==> config.mk <==
export PLATFORM = asap7
export DESIGN_NAME = clasif_ctrl
export DESIGN_NICKNAME = d
export VERILOG_FILES = /design/src/rtl/clasif_ctrl.sv
export SDC_FILE = /design/constraint.sdc
export NUM_CORES = 1
export LEC_CHECK = 0
export BUFFER_PORTS_ARGS = -buffer_cell BUFx3_ASAP7_75t_R
export CORE_ASPECT_RATIO = 0.8
export CORE_MARGIN = 1
export CORE_UTILIZATION = 32
export CORNER = BC
export CTS_CLUSTER_DIAMETER = 5
export DETAILED_ROUTE_END_ITERATION = 7
export SYNTH_ARGS = -nofsm -noshare
export SYNTH_HDL_FRONTEND = slang
export SYNTH_SLANG_ARGS = --single-unit
==> constraint.sdc <==
# times in ps, capacitances in fF
create_clock -name clk -period 260 [get_ports clk]
set_input_delay 13 -clock clk [delete_from_list [all_inputs] [get_ports clk]]
set_output_delay 13 -clock clk [all_outputs]
set_load 5 [all_outputs]
==> src/rtl/clasif_ctrl.sv <==
// Bean classifier: averages N_SAMPLES sensor readings and grades the bean
// into baja/media/alta, with sample timeout, abort and sticky error.
module clasif_ctrl #(
    parameter int N_SAMPLES = 4,
    parameter int TH_LOW    = 85,
    parameter int TH_HIGH   = 170,
    parameter int TIMEOUT   = 1000
) (
    input  logic       clk,
    input  logic       reset,
    input  logic       start,
    input  logic       abort,
    input  logic       sample_valid,
    input  logic [7:0] sample,
    output logic       sample_ready,
    output logic [1:0] estado,
    output logic       done,
    output logic       busy,
    output logic       error
);

    localparam int LOG2N = $clog2(N_SAMPLES);
    localparam int ACC_W = 8 + LOG2N;
    localparam int CNT_W = LOG2N + 1;
    localparam int TMR_W = $clog2(TIMEOUT + 1);

    localparam logic [CNT_W-1:0] CNT_LAST = CNT_W'(N_SAMPLES - 1);
    localparam logic [TMR_W-1:0] TMR_LAST = TMR_W'(TIMEOUT - 1);
    localparam logic [8:0]       TH_LO    = 9'(TH_LOW);
    localparam logic [8:0]       TH_HI    = 9'(TH_HIGH);

    localparam logic [1:0] G_BAJA  = 2'b00;
    localparam logic [1:0] G_MEDIA = 2'b01;
    localparam logic [1:0] G_ALTA  = 2'b10;
    localparam logic [1:0] G_NONE  = 2'b11;

    typedef enum logic [1:0] {
        IDLE,
        ACQ,
        CALC,
        ERR
    } state_t;

    state_t           state;
    logic [ACC_W-1:0] acc;
    logic [CNT_W-1:0] cnt;
    logic [TMR_W-1:0] tmr;
    logic             accept;
    logic [8:0]       avg;
    logic [1:0]       grade;

    assign accept = sample_valid && sample_ready;
    assign avg    = 9'(acc >> LOG2N);

    always_comb begin
        grade = G_MEDIA;
        unique case (1'b1)
            (avg < TH_LO):  grade = G_BAJA;
            (avg >= TH_HI): grade = G_ALTA;
            default:        grade = G_MEDIA;
        endcase
    end

    // abort has priority over a last sample or an expiring timer
    always_ff @(posedge clk or negedge reset) begin
        if (!reset) begin
            state        <= IDLE;
            estado       <= G_NONE;
            done         <= 1'b0;
            busy         <= 1'b0;
            error        <= 1'b0;
            sample_ready <= 1'b0;
            acc          <= '0;
            cnt          <= '0;
            tmr          <= '0;
        end else begin
            done <= 1'b0;
            unique case (state)
                IDLE: begin
                    if (start) begin
                        state        <= ACQ;
                        busy         <= 1'b1;
                        sample_ready <= 1'b1;
                        error        <= 1'b0;
                        acc          <= '0;
                        cnt          <= '0;
                        tmr          <= '0;
                    end
                end
                ACQ: begin
                    if (abort) begin
                        state        <= IDLE;
                        busy         <= 1'b0;
                        sample_ready <= 1'b0;
                    end else if (accept) begin
                        acc <= acc + ACC_W'(sample);
                        cnt <= cnt + CNT_W'(1);
                        tmr <= '0;
                        if (cnt == CNT_LAST) begin
                            state        <= CALC;
                            sample_ready <= 1'b0;
                        end
                    end else if (tmr == TMR_LAST) begin
                        state        <= ERR;
                        sample_ready <= 1'b0;
                    end else if (tmr != '1) begin
                        tmr <= tmr + TMR_W'(1);
                    end
                end
                CALC: begin
                    estado <= grade;
                    done   <= 1'b1;
                    busy   <= 1'b0;
                    state  <= IDLE;
                end
                ERR: begin
                    estado <= G_NONE;
                    error  <= 1'b1;
                    done   <= 1'b1;
                    busy   <= 1'b0;
                    state  <= IDLE;
                end
                default: begin
                    state <= IDLE;
                    busy  <= 1'b0;
                end
            endcase
        end
    end

endmodule

-- Word-level counts from Yosys, hierarchy flattened
Cells that the tools add are included.
- mux-type cells: 32
- multipliers: 0
- reduce and logical (&&, ||, !) cells: 12
- add/subtract/negate cells: 3
- $lt $le $gt $ge: 2
- shifts and indexed selects: 0
- bitwise gates (word level): 0
- eq/ne operators: 14
- div/mod/pow operators: 0
- operator list (kind ; count):
    10-bit 2-to-1 mux ; 7
    10-bit case mux with 2 select lines ; 2
    10-bit by 1-bit adder with 10-bit output (second input constant) ; 1
    10-bit by 8-bit adder with 10-bit output ; 1
    10-bit == test (second input constant) ; 1
    2-bit 2-to-1 mux ; 5
    10-bit inequality test (second input constant) ; 1
    3-bit 2-to-1 mux ; 3
    8-bit >= comparator (second input constant) ; 1
    8-bit by 7-bit less-than comparator with 1-bit output (second input constant) ; 1
    1-bit 2-to-1 mux ; 8
    2-bit inequality test (second input constant) ; 4
    4-bit inequality test (second input constant) ; 2
    2-bit case mux with 2 select lines ; 2
    4-bit AND reduction ; 2
    3-bit inequality test (second input constant) ; 2
    2-bit case mux with 3 select lines ; 1
    3-bit case mux with 2 select lines ; 1
    2-bit nonzero test ; 3
    5-bit AND reduction ; 1
    2-bit == test (second input constant) ; 2
    1-bit case mux with 2 select lines ; 2
    2-bit AND reduction ; 2
    3-bit by 1-bit adder with 3-bit output (second input constant) ; 1
    other kinds (7) ; 7
- memory bits (writable): 0
- output and inout port bits: 6
- register bits: 31
- memories kept: 0
- logic and storage cells: 72
- latch bits: 0
- ROM bits: 0
- input bits: 13

-- Depth between registers and ports, before layout
Gate-level depths: netlist of the first run.
- depth in word-level cells: 6
- depth in mapped cells: 10
- mapped depth without buffers: 10

-- Least setup slack after synthesis of the first run
OpenSTA, ideal clock, no wires.
- path kind: reg-to-reg
- from: reg acc[0]
- to: reg acc[9]
- setup time: 14.6 ps
- clock period less this slack: 231.4 ps
- arrival time: 216.8 ps
- stages on the path, launching flop included: 11
- path buffers: 0
- setup slack: 28.6 ps
- required time: 245.4 ps
- path through: DFFASRHQNx1 > INVx1 > AND2x2 > FAx1 > INVx1 > MAJx2 > AO221x1 > AND4x1 > OA211x2 > XNOR2x1 > AND2x2
- longest elaborated chain between the ends: 4
- ends and longest elaborated chain (what ; line ; RTL):
    start, declared ; 45 ; logic [ACC_W-1:0] acc;
    start signal, assigned ; 96 ; acc <= acc + ACC_W'(sample);
    10-bit by 8-bit adder with 10-bit output ; 96 ;
    10-bit 2-to-1 mux ; 95 ; end else if (accept) begin
    10-bit 2-to-1 mux ; 91 ; if (abort) begin
    10-bit case mux with 2 select lines ; 78 ; unique case (state)
Every way passes these cells. The select of a mux whose other input is x is not followed.
A chain may end at the register's enable or synchronous reset.

-- Worst setup path in the final report of the first run
Same ends and word-level chain as after synthesis.

==> results of run 1 <==
-- path summary, 6_finish.rpt --
path	cells past startpoint	end	from	slack, ps
worst min-delay path	4	busy	abort	6
worst min register to register	1	estado[1]	estado[1]	39
worst max register to register	10	acc[9]	acc[0]	19
max in group asynchronous	5	tmr[7]	reset	203
min in group asynchronous	5	estado[1]	reset	10
worst max-delay path	10	acc[9]	acc[0]	19
-- metrics by stage --
step	instance area (um2)	total power, mW	hold WS, ps	instances	setup WS, ps
2_1_floorplan	30.7	0.718	-12.8	233	28.6
3_3_place_gp	33.7	0.779	24.1	310	23.5
3_5_place_dp	33.7	0.782	24.1	310	20.4
4_1_cts	35.3	0.934	4.40	326	18.1
5_1_grt	35.3	0.965	4.50	326	10.7
6_report	35.3	0.927	5.56	326	19.2
-- worst max-delay path, delay by kind of cell (launching register included) --
family | cells | cell delay (ps)
simple gates | 3 | 60
compound gates | 2 | 44
flops | 1 | 43
fa+ha+maj | 2 | 38
buf+inv | 2 | 26
xor+xnor | 1 | 15
-- metal layers --
layer  routed length, um  share of wire, %  track usage [%]
M7                     0                 0                0
M6                     0                 0                0
M5                    14               2.7             1.65
M4                    27               5.3             1.71
M3                   237                46             8.84
M2                   233                46             11.8
-- area by class of cell --
type                            instances  area share (%)
Clock buffer                            7            2.60
Tap cell                               62            5.12
Inverter                               25            3.22
Multi-Input combinational cell        141            45.1
Tie cell                               31            3.84
Timing Repair Buffer                   29            6.82
Sequential cell                        31            33.3
-- synth_stat cells (all sizes together), types with 5 or more instances --
library cell  instances
OR3                   9
AO21                 17
OA21                  9
DFFASRHQN            31
BUF                   5
INV                  25
AND2                 12
NOR2                 12
OAI21                13
OR2                  10
AND3                  9
NAND2                 7
OA211                 5
XNOR2                 7
XOR2                  5
-- state kept, by name (all words and copies together), names as in the netlist --
signal and cells:
acc 10, tmr 10, cnt 3, estado 2, state 2, busy 1
done 1, error 1, sample_ready 1
-- cell families after synthesis --
kind of cell	Yosys count
xor gates and xnor gates	12
AOI/OAI and AO/OA	62
other	1
buffers and inverters	30
and+or+nand+nor	62
adders and majority gates	5
DFF	31
-- power groups by stage --
stage / Sequential (mW) / Clock, mW / Combinational (mW)
after floorplan: 0.284 / 0 / 0.434
after detailed placement: 0.302 / 0 / 0.480
final: 0.298 / 0.149 / 0.481
after global routing: 0.302 / 0.158 / 0.505
after global placement: 0.301 / 0 / 0.478
after CTS: 0.298 / 0.152 / 0.484
==> flow_summary_export.csv, run 1 <==
group,metric,value,unit
synthesis,synth_comb_area_leader,"compound AO/OA/AOI/OAI gates",
timing,slew_viol_final,0,
drt,drt_iter0_drc,40,
layout,fillers,427,
critical_path,arrival,268,ps
clocking,cts.repair.resized,0,
layout,final-seq-area,11.8,um2
layout,diodes,0,
drt,viasPerCell,6.09,
clocking,cts_num_sinks,31,
synthesis,async_flop_share,100,%
die,row_count,31,
clocking,htreeDepth,2,
critical_path,critical_path_class,"register to register",
synthesis,netlist_area,29.4,um2
synthesis,synth-compound-area-share,24.9,%
drt,ant_nets,0,
timing,relSlewSlack,68.4,%
critical_path,worstPathRequired,287,ps
power_and_ir_drop,p_per_area,26300,nW/um2
drt,wire_per_inst,1.57,um
synthesis,syn_inst,203,
die,dieArea,134,um2
layout,nNetsFinal,278,
synthesis,synth_flop_cell,"DFFASRHQNx1",
drt,firstDrtPassIters,3,
timing,finalCritPeriodShare,92.6,%
power_and_ir_drop,p_leak,18.0,nW
critical_path,startpoint_type,"register",
timing,finalCriticalPeriod,241,ps
synthesis,syn_area_per_cell,0.145,um2
timing,grt_setup_unrepaired,"no",
timing,setup_viol,0,
clocking,cts_hold_buffers,9,
critical_path,slowest_delay,43,ps
synthesis,yosys.area.top_type,"DFFASRHQNx1",
layout,area_growth,20.1,%
synthesis,synth-adder-area-share,2.48,%
die,core_area,89.0,um2
timing,fin_worst_skew,2.46,ps
hold_path,worstHoldPathType,"input port to register",
synthesis,synthDistinctLibCells,41,
synthesis,synthTopCellsByArea,"DFFASRHQNx1, OAI21x1, AO21x1, AND2x2, INVx1",
job,max_cap_viol_count,0,
drt,vias,1985,
synthesis,synth-seq-cells,31,
clocking,tritoncts,"done",
status,status,"completed",
global_routing,grt_pass1_vias,1812,
power_and_ir_drop,combPwrFrac,51.8,%
clocking,cts_buffer_depth,2,
clocking,cts_root_buf,"BUFx4",
critical_path,crit_path_end_kind,"register",
power_and_ir_drop,p_clk_share,16.1,%
global_routing,track_usage,4.90,%
place,routabilityCongestion,0.527,
power_and_ir_drop,ir_worst_vdd,7100,uV
critical_path,path_cells,"INVx1, AND2x2, FAx1, INVx1, MAJx2, AO221x1, AND4x1, OA211x2, XNOR2x1, AND2x2",
clocking,cts_setup_buffers,0,
place,post-dp-hpwl,385,um
synthesis,yosysWarnings,1,
power_and_ir_drop,switchingPower,0.382,mW
clocking,clock_latency,40,ps
critical_path,crit_fanout,3,
global_routing,grt_max_degree,30,
timing,tns,0,ps
layout,drive_gt1_share,36.7,%
drt,wirelength,512,um
die,die_x,12.7,um
layout,utilization,39.6,%
place,io_buffers,18,
power_and_ir_drop,seqPwrFrac,32.1,%
synthesis,synth_top_area_share,40.0,%
power_and_ir_drop,p_sw_share,41.2,%
timing,worstMarginPinSlew,101,ps
clocking,cts_made_buffers,5,
layout,multiInputGateArea,15.9,um2
synthesis,synth-simple-area-share,20.0,%
global_routing,grt_pass1_wl,848,um
timing,clock.fmax,4150,MHz
clocking,cts.clk_slew.worst_paths,15,ps
critical_path,slowest_stage,"DFFASRHQNx1",
die,initial_core_util,33.0,%
power_and_ir_drop,internal-power,0.545,mW
drt,drt_drc_violations_left,0,
timing,finalHoldViolations,0,
synthesis,synth_xor_area_share,6.75,%
synthesis,ys_seq_area_share,40.0,%
layout,mostFrequentLayoutCells,"DFFASRHQNx1, TIEHIx1, INVx1",
global_routing,overflow,0,
die,pin_count,19,
die,die_h,10.6,um
No activity file was read; power rests on OpenSTA's default activity.
==> run 2: changes to the inputs <==
--- a/config.mk
+++ b/config.mk
@@ -12,6 +12,7 @@
 export CORNER = BC
 export CTS_CLUSTER_DIAMETER = 5
 export DETAILED_ROUTE_END_ITERATION = 7
+export HOLD_SLACK_MARGIN = 10.0
 export SYNTH_ARGS = -nofsm -noshare
 export SYNTH_HDL_FRONTEND = slang
 export SYNTH_SLANG_ARGS = --single-unit
==> run 2 against run 1 <==
Clock skew barely moved. Combinational power increased by 2%. Via count increased by 0.81%. Non-clock buffer count rose by 4. Critical path depth unchanged. Fmax is essentially flat. Core utilization is 0.33 points higher. First-iteration DRC count up 45%. Sequential share of layout area fell by 0.27 points. Sequential cell count did not move. Sequential power is essentially flat. Hold slack better by 2.9 ps. Critical path type unchanged.
==> flow_summary_export.csv, run 2 (synthesized netlist as in run 1, its figures left out) <==
group,metric,value,unit
layout,reg.largest.list,"acc x10, tmr x10, cnt x3",
timing,tns,0,ps
clocking,htreeDepth,2,
power_and_ir_drop,ir_worst_vdd,7160,uV
clocking,cts_root_buf,"BUFx4",
critical_path,crit_fanout,3,
power_and_ir_drop,p_per_area,26300,nW/um2
global_routing,grt_pass1_wl,851,um
drt,wirelength,509,um
layout,nNetsFinal,282,
die,die_h,10.6,um
layout,area_growth,21.1,%
place,routabilityCongestion,0.527,
status,status,"completed",
clocking,cts_buffer_depth,2,
drt,vias,2001,
die,die_x,12.7,um
drt,wl_m2,235,um
critical_path,r2r_start,"acc[0]",
drt,viasPerCell,6.06,
critical_path,slowest_delay,43,ps
timing,relSlewSlack,65.6,%
place,placed_cell_area,33.7,um2
die,initial_core_util,33.0,%
global_routing,grt_pass1_vias,1848,
drt,wire_per_inst,1.54,um
timing,finalCriticalPeriod,241,ps
layout,fillers,427,
critical_path,startpoint_type,"register",
die,row_count,31,
layout,mostFrequentLayoutCells,"DFFASRHQNx1, TIEHIx1, INVx1",
timing,worstMarginPinSlew,110,ps
clocking,cts.clk_slew.worst_paths,15,ps
critical_path,crit_path_end_kind,"register",
layout,diodes,0,
die,dieArea,134,um2
drt,drt_iter0_drc,58,
job,max_cap_viol_count,0,
timing,fin_worst_skew,2.46,ps
critical_path,arrival,268,ps
critical_path,slowest_stage,"DFFASRHQNx1",
drt,dr_wl_m3,233,um
place,io_buffers,18,
place,post-dp-hpwl,385,um
critical_path,path_cells,"INVx1, AND2x2, FAx1, INVx1, MAJx2, AO221x1, AND4x1, OA211x2, XNOR2x1, AND2x2",
drt,ant_nets,0,
timing,finalHoldViolations,0,
power_and_ir_drop,power,0.937,mW
layout,drive_gt1_share,37.7,%
timing,grt_setup_unrepaired,"no",
clocking,cts_num_sinks,31,
critical_path,crit_path_start,"acc[0]",
die,pin_count,19,
global_routing,grt_max_degree,32,
critical_path,worstPathRequired,287,ps
hold_path,worstHoldPathType,"input port to asynchronous set/reset pin",
drt,wl_m4,25,um
critical_path,r2r_slack,19,ps
timing,setup_viol,0,
power_and_ir_drop,p_leak,18.2,nW
critical_path,critical_path_class,"register to register",
clocking,tritoncts,"done",
global_routing,track_usage,4.89,%
die,core_area,89.0,um2
layout,stdcell_area,35.6,um2
drt,drt_drc_violations_left,0,
timing,finalCritPeriodShare,92.6,%
clocking,clock_latency,40,ps
clocking,cts_made_buffers,5,
timing,clock.fmax,4150,MHz
drt,firstDrtPassIters,3,
global_routing,overflow,0,
timing,slew_viol_final,0,
==> run 2: metal layers <==
| layer | part of all wire (%) | vias to the layer above | track usage [%] |
|---|---|---|---|
| M7 | 0 | - | 0 |
| M6 | 0 | 0 | 0 |
| M5 | 2.9 | 0 | 1.65 |
| M4 | 4.9 | 13 | 1.71 |
| M3 | 46 | 47 | 8.75 |
| M2 | 46 | 1159 | 11.9 |
| M1 | - | 782 | - |
==> run 2: cell type report <==
cell class	count	area, um2	share of cell area, %
well taps	62	1.81	5.08
multi-input cells	141	15.9	44.7
inverters	25	1.14	3.20
repair buffers	33	2.70	7.58
flip-flops and latches	31	11.8	33.0
clock buffers	7	0.919	2.58
tie cells	31	1.36	3.81
==> run 2: worst paths after layout <==
| path | cells past startpoint | end |
|---|---|---|
| max in group asynchronous | 3 | estado[0] |
| worst min-delay path | 3 | error |
| worst max register to register | 10 | acc[9] |
| worst max-delay path | 10 | acc[9] |
| worst min register to register | 1 | estado[1] |
| min in group clk | 4 | acc[0] |
==> run 2: where the power goes <==
group	internal, mW	switching (mW)
Combinational	0.237	0.254
Clock	0.0889	0.0600
Sequential	0.227	0.0712
==> run 2: worst max-delay path: cells and delay by family (launching register included) <==
| family | cells | cell delay [ps] |
|---|---|---|
| fa+ha+maj | 2 | 38 |
| simple gates | 3 | 60 |
| flops | 1 | 43 |
| buf+inv | 2 | 26 |
| xor+xnor | 1 | 15 |
| compound gates | 2 | 44 |
==> run 2: what timing repair did <==
| item | in CTS | in global routing |
|---|---|---|
| setup buffers | 0 | 0 |
| hold buffers | 13 | 0 |
| hold endpoints to repair | 41 | 0 |
| resized for setup | 0 | 0 |
==> run 2: through the flow <==
stage               util, %  hold slack [ps]  worst slack [ps]  instances
floorplan                 -            -12.8              28.6        233
global placement       37.9             24.1              23.5        310
detailed placement     37.9             24.1              20.4        310
CTS                    40.0             10.1              18.1        330
global route           40.0             10.8              10.7        330
finish                 40.0             8.45              19.2        330
==> run 3: changes to the inputs <==
--- a/config.mk
+++ b/config.mk
@@ -5,6 +5,7 @@
 export SDC_FILE = /design/constraint.sdc
 export NUM_CORES = 1
 export LEC_CHECK = 0
+export ABC_AREA = 1
 export BUFFER_PORTS_ARGS = -buffer_cell BUFx3_ASAP7_75t_R
 export CORE_ASPECT_RATIO = 0.8
 export CORE_MARGIN = 1
==> run 3 against run 2 <==
Total power grew 8.7%. Worst setup slack better by 14 ps. Synthesized cell count grew 24%.
==> flow_summary_export.csv, run 3 <==
group,metric,value,unit
timing,finalHoldViolations,0,
place,io_buffers,18,
global_routing,track_usage,4.84,%
synthesis,netlist_area,32.8,um2
timing,tns,0,ps
timing,grt_setup_unrepaired,"no",
critical_path,slowest_delay,59,ps
timing,setup_viol,0,
clocking,cts_root_buf,"BUFx4",
synthesis,syn_area_per_cell,0.130,um2
clocking,tritoncts,"done",
drt,ant_nets,0,
timing,fin_worst_skew,2.03,ps
synthesis,async_flop_share,100,%
die,pin_count,19,
layout,nNetsFinal,328,
critical_path,startpoint_type,"register",
clocking,clock_latency,40,ps
global_routing,grt_max_degree,32,
drt,wl_m4,27,um
drt,viasPerCell,5.67,
synthesis,synth-seq-cells,31,
timing,relSlewSlack,68.1,%
place,place_inst,363,
critical_path,arrival,253,ps
global_routing,grt_pass1_wl,943,um
global_routing,overflow,0,
clocking,cts_buffer_depth,2,
drt,drt_drc_violations_left,0,
drt,wirelength,536,um
clocking,cts.repair.resized,0,
synthesis,synth_top_area_share,35.9,%
timing,worstMarginPinSlew,102,ps
timing,clock.fmax,4410,MHz
die,die_h,11.1,um
timing,finalCriticalPeriod,227,ps
synthesis,yosys.area.top_type,"DFFASRHQNx1",
synthesis,synth_commonest_cells,"INVx1, NAND2x1, DFFASRHQNx1",
power_and_ir_drop,p_per_area,26200,nW/um2
layout,reg.largest.list,"acc x10, tmr x10, cnt x3",
drt,highest_layer,"M5",
drt,dr_wl_m3,253,um
drt,wl_m2,236,um
drt,vias,2162,
place,post-dp-hpwl,430,um
clocking,cts.clk_slew.worst_paths,14,ps
place,routabilityCongestion,0.569,
drt,firstDrtPassIters,3,
layout,drive_gt1_share,24.4,%
critical_path,critical_path_class,"register to register",
die,dieArea,147,um2
global_routing,grt_pass1_vias,2137,
power_and_ir_drop,p_leak,20.1,nW
power_and_ir_drop,ir_worst_vdd,12400,uV
layout,area_growth,18.6,%
timing,hold_slack,9.85,ps
clocking,cts_setup_buffers,0,
layout,diodes,0,
synthesis,synthDistinctLibCells,32,
layout,utilization,38.6,%
timing,finalCritPeriodShare,87.3,%
job,max_cap_viol_count,0,
critical_path,crit_fanout,11,
die,core_area,101,um2
critical_path,path_cells,"INVx8, NOR2x2, NAND2x2, INVx4, NOR2x2, INVx1, NAND2x1, NAND2x1, OAI21x1",
synthesis,yosysWarnings,1,
clocking,cts_num_sinks,31,
status,status,"completed",
synthesis,synth_most_common_cell,"INVx1",
layout,mostFrequentLayoutCells,"INVx1, NAND2x1, DFFASRHQNx1, TIEHIx1, OAI21x1",
synthesis,synthTopCellsByArea,"DFFASRHQNx1, NAND2x1, OAI21x1, INVx1, NOR2x1",
hold_path,worstHoldPathType,"input port to register",
critical_path,slowest_stage,"DFFASRHQNx1",
drt,wire_per_inst,1.41,um
synthesis,ys_seq_area_share,35.9,%
clocking,htreeDepth,2,
critical_path,worstPathRequired,286,ps
critical_path,crit_path_end_kind,"register",
die,row_count,33,
layout,instances_no_fill,381,
clocking,cts_hold_buffers,10,
layout,mostFrequentLayoutCell,"INVx1",
place,preCtsSetupSlack,36.0,ps
die,die_x,13.3,um
clocking,cts_made_buffers,5,
timing,layout_setup_ws,33.1,ps
drt,drt_iter0_drc,49,
timing,slew_viol_final,0,
synthesis,synth_flop_cell,"DFFASRHQNx1",
synthesis,syn_inst,252,
die,initial_core_util,32.6,%
-- run 3: cell types whose count changed in the layout (fill, tap and decap cells not counted), sizes merged, moves of 5 or more --
cell and change:
INV +22, NOR2 +13, AOI21 +6, OAI21 +10, OR3 -9, OA211 -5, NAND2 +36, XNOR2 -6
XOR2 +6, OR2 -10, OA21 -5
-- run 3: metrics by stage --
stage,power [mW],area [um2]
floorplan,0.810,34.1
finish,1.02,38.8
detailed placement,0.878,37.2
global route,1.06,38.8
global placement,0.874,37.2
CTS,1.03,38.8
-- run 3: final timing paths --
kind / cells past startpoint / slack [ps] / start / endpoint
hold / removal: 5 / 10 / abort / state[1]
min in group asynchronous: 3 / 11 / reset / tmr[4]
setup / recovery: 9 / 33 / state[1] / tmr[5]
setup reg to reg: 9 / 33 / state[1] / tmr[5]
max in group asynchronous: 3 / 203 / reset / estado[0]
hold reg to reg: 1 / 39 / tmr[2] / tmr[2]
-- run 3: final cells by class --
cell class	instances	area [um2]
tie	31	1.36
timing repair buffer	30	2.48
tap	66	1.92
inverter	47	2.23
clock buffer	8	0.889
fill	507	61.7
sequential	31	11.8
multi-input combinational	168	18.2
-- run 3: per-layer routing --
layer	global-route usage, %	vias to the layer above
M1	-	884
M2	11.7	1189
M3	9.35	75
M4	1.05	14
M5	1.56	0
M6	0	0
M7	0	-
-- run 3: kinds of logic (layout without fill, tap and decap cells) --
family | after synthesis | after routing | share of synthesized area [%]
other | 1 | 31 | 0.134
XOR/XNOR | 12 | 12 | 5.92
flip-flops | 31 | 31 | 35.9
AND/OR/NAND/NOR | 91 | 91 | 27.1
buffers and inverters | 52 | 85 | 8.41
adder cells (fa/ha/maj) | 1 | 1 | 0.623
AO/OA/AOI/OAI | 64 | 64 | 22.0
-- run 3: power by group --
part	switching (mW)	internal [mW]	leakage [nW]
logic	0.353	0.240	16.1
registers	0.0587	0.224	3.27
clock network	0.0607	0.0815	0.696
-- run 3: critical path: cells and delay by family, from the launching register on --
| family | cells | cell delay, ps |
|---|---|---|
| buffers and inverters | 3 | 35 |
| DFF | 1 | 59 |
| AOI/OAI and AO/OA | 1 | 8 |
| and+or+nand+nor | 5 | 105 |
